===== src/rtl/counter_checker_gray2bin.sv =====
// Purely combinational Gray-to-binary decoder: each binary bit is the XOR of
// the Gray bit at that position and all Gray bits above it.
module gray2bin #(
  parameter int unsigned W = 32
) (
  input  logic [W-1:0] g,
  output logic [W-1:0] b
);

  always_comb begin
    b = '0;
    for (int unsigned i = 0; i < W; i++) begin
      b[i] = ^(g >> i);
    end
  end

endmodule


===== config.mk =====
export PLATFORM = asap7
export DESIGN_NAME = gray2bin
export DESIGN_NICKNAME = d
export VERILOG_FILES = /design/src/rtl/counter_checker_gray2bin.sv
export SDC_FILE = /design/constraint.sdc
export NUM_CORES = 1
export LEC_CHECK = 0
export BUFFER_PORTS_ARGS = -buffer_cell BUFx2_ASAP7_75t_R
export CAP_MARGIN = 20
export CORE_MARGIN = 1
export CORE_UTILIZATION = 49
export CORNER = BC
export DETAILED_ROUTE_END_ITERATION = 7
export GPL_ROUTABILITY_DRIVEN = 0
export MAX_ROUTING_LAYER = M5
export PLACE_DENSITY = 0.9
export SLEW_MARGIN = 20
export SYNTH_ARGS = -nofsm -noshare
export SYNTH_HDL_FRONTEND = slang
export SYNTH_SLANG_ARGS = --single-unit

===== constraint.sdc =====
# times in ps, capacitances in fF
create_clock -name vclk -period 260
set_input_delay 39 -clock vclk [all_inputs]
set_output_delay 39 -clock vclk [all_outputs]
set_load 1 [all_outputs]

# After elaboration in Yosys (flattened, before gate mapping)
# Index checks and enable logic that the tools add are counted.
totals:
  regBits: 0
  in_bits: 32
  out_inout_bits: 32
  elab_cells: 32
op_classes:
  n_reduce_logical: 32
ops:
  columns: ["op", "n"]
  rows:
  - ["parity 32 bit", 32]

# Depth between registers and ports, before layout
logic_depth:
  depth_word: 1
  mapped_depth: 7
  depth_no_buf: 7

# Worst setup path before layout
# No wires, ideal clock.
synth_path:
  kind: "input-to-output"
  startpoint: "in g[27]"
  endpoint: "out b[12]"
  arrival_ps: 207.7
  required_ps: 221.0
  setup_slack_ps: 13.3
  cell_stages: 7
  path_cell_list: "XNOR2x2 XNOR2x2 XNOR2x2 XNOR2x2 XNOR2x2 INVx2 XNOR2x2"
synth_via:
  elab_chain_cells: 1
synth_rtl:
  columns: ["element", "line_no", "rtl"]
  rows:
  - ["start: declaration", "6", "input logic [W-1:0] g,"]
  - ["parity 32 bit", "13", "b[i] = ^(g >> i);"]
  - ["end: declaration", "7", "output logic [W-1:0] b"]
# No other way between the ends.

# Final worst setup path
layout_path:
  startpoint: "in g[24]"
  endpoint: "out b[14]"
# The elaborated chain is that of the path after synthesis.

==> results_dict.tcl <==
set metrics [dict create \
    status "finished, violations left" \
    violations "setup timing" \
    power_frac_comb_pct 100.0 \
    core_um2 29.7 \
    areaGrowthSynthToFinish_pct 54.0 \
    endpoint_kind "primary output" \
    crit_required_ps 221 \
    setup_violations 8 \
    cts_hold_buf 0 \
    drtIter0Drc 1 \
    yosysWarnings 1 \
    seqCellArea_um2 0 \
    crit_arrival_ps 224 \
    powerDensity_nw_per_um2 33400 \
    nNetsFinal 212 \
    avgRoutedWirePerCell_um 1.44 \
    drcViolationCount 0 \
    synth_cell_type_count 6 \
    rsz0062_at_grt "yes" \
    p_sw_share_pct 31.2 \
    row_count 20 \
    dr.max_layer_used "M5" \
    die_w_um 7.54 \
    drt_wl_total_um 315 \
    p_int_mw 0.532 \
    gr-total-overflow 0 \
    p_sw_mw 0.241 \
    io_buffers 64 \
    period_needed_ps 263 \
    nClkBuffers 0 \
    syn_inst 96 \
    synth_nets 128 \
    routed_via_density 4.77 \
    relSlewSlack_pct 92.4 \
    grtUsageTotal_pct 8.55 \
    route.m3.wl_um 159 \
    drive_gt1_share_pct 97.2 \
    worstHoldStart "g[31]" \
    postRouteAntennaNets 0 \
    nFillCells 147 \
    start_util_pct 50.5 \
    route.m4.wl_um 34 \
    seq_area_frac_synth_pct 0 \
    timing_worst_setup_path_type "primary input to primary output" \
    m2Wirelength_um 109 \
    hold_end "b[31]" \
    pre_cts_ws_ps -9.82 \
    finish.instance_area_um2 23.1 \
    grt_max_degree 6 \
    maxSlewViolCount 0 \
    period_share_pct 101 \
    die_area_um2 56.8 \
    diodes 0 \
    tightestPinTransition_ps 24.4 \
    worst_slack_ps -3.25 \
    syn_avg_cell_area_um2 0.156 \
    peakVddDrop_mv 16.4 \
    hold_violations 0 \
    chipHeight_um 7.54 \
    cp_max_fo 3 \
    seq_cell_count 0 \
    vias 1039 \
    max_cap_viol_count 0 \
    power.leakage_nw 19.2 \
    num_io_pins 64 \
    whs_path_depth 2 \
    seq_power_share_pct 0 \
    dpl-instance-area_um2 22.3 \
    dpl.hpwl_um 301 \
    power.total_mw 0.773 \
    grt_pass1_vias 1170 \
    syn_area_um2 15.0 \
    hp-class "primary input to primary output" \
    place_inst 215 \
    max_freq_mhz 3800 \
    fin_cells 218 \
    critical_path.startpoint "g[24]" \
    worst_setup_path_start_kind "primary input" \
    grt_pass1_wl_um 502 \
    dr.pass1.iters 2 \
    pwr-share-clk_pct 0 \
]
[kinds of logic (layout without fill, tap and decap cells)]
logic type             count (synthesis)  in the layout  synth area share, %
XOR/XNOR                              92             92                 98.5
buffers and inverters                  4             86                 1.46
[synthesized netlist by cell type]
| cell | instances | share of area, % |
|---|---|---|
| XNOR2x1 | 3 | 3.5 |
| XOR2x2 | 13 | 14 |
| INVx2 | 1 | 0.39 |
| INVx1 | 2 | 0.58 |
| XNOR2x2 | 76 | 81 |
| BUFx2 | 1 | 0.49 |
[worst max-delay path by stage]
stage	to	slack (ps)	depth (start not counted)
after global routing	b[14]	-7	9
final	b[14]	-3	9
after global placement	b[4]	-7	9
after floorplan	b[12]	13	7
after CTS	b[5]	-3	9
after detailed placement	b[14]	-10	9
[final cells by class]
| cell class | count | area [µm²] | share of cell area, % |
|---|---|---|---|
| tap | 40 | 1.17 | 5.04 |
| timing repair buffer | 83 | 7.01 | 30.3 |
| multi-input combinational | 92 | 14.8 | 64.0 |
| inverter | 3 | 0.146 | 0.631 |
[power by group through the flow]
stage | combinational [mW] | sequential [mW] | clock [mW]
2_1_floorplan | 0.482 | 0 | 0
3_3_place_gp | 0.738 | 0 | 0
3_5_place_dp | 0.747 | 0 | 0
4_1_cts | 0.776 | 0 | 0
5_1_grt | 0.801 | 0 | 0
6_report | 0.773 | 0 | 0
[metrics by stage]
step           util, %  hold WS (ps)  TNS (ps)
2_1_floorplan        -          88.6         0
3_3_place_gp      75.0           103     -46.9
3_5_place_dp      75.0           104     -67.4
4_1_cts           76.4           101     -19.6
5_1_grt           77.7           101     -49.2
6_report          77.7          99.9     -18.8
[cells in the final DEF (no fill, tap or decap)]
master | netlist | final
BUFx2 | 1 | 47
BUFx6f | 0 | 7
BUFx4f | 0 | 1
XNOR2x2 | 76 | 76
BUFx3 | 0 | 28
XNOR2x1 | 3 | 3
XOR2x2 | 13 | 13
INVx1 | 2 | 2
INVx2 | 1 | 1
[critical path: stages]
cell	delay [ps]
BUFx6f	9
XNOR2x2	25
XNOR2x2	24
XNOR2x2	27
XNOR2x2	22
XNOR2x2	29
INVx2	9
XNOR2x2	25
BUFx3	12
[metal layers]
| metal | global-route usage [%] | vias up |
|---|---|---|
| M7 | - | - |
| M6 | - | 0 |
| M5 | 1.10 | 0 |
| M4 | 3.02 | 15 |
| M3 | 15.6 | 68 |
| M2 | 11.7 | 512 |
| M1 | - | 444 |
[repair_timing]
action,in CTS,in global routing
endpoints found under the hold margin,0,0
setup buffers,1,2
pin swaps,25,21
setup endpoints to repair,9,12
gates resized for setup,19,9
Power figures use the tool's default switching activity.
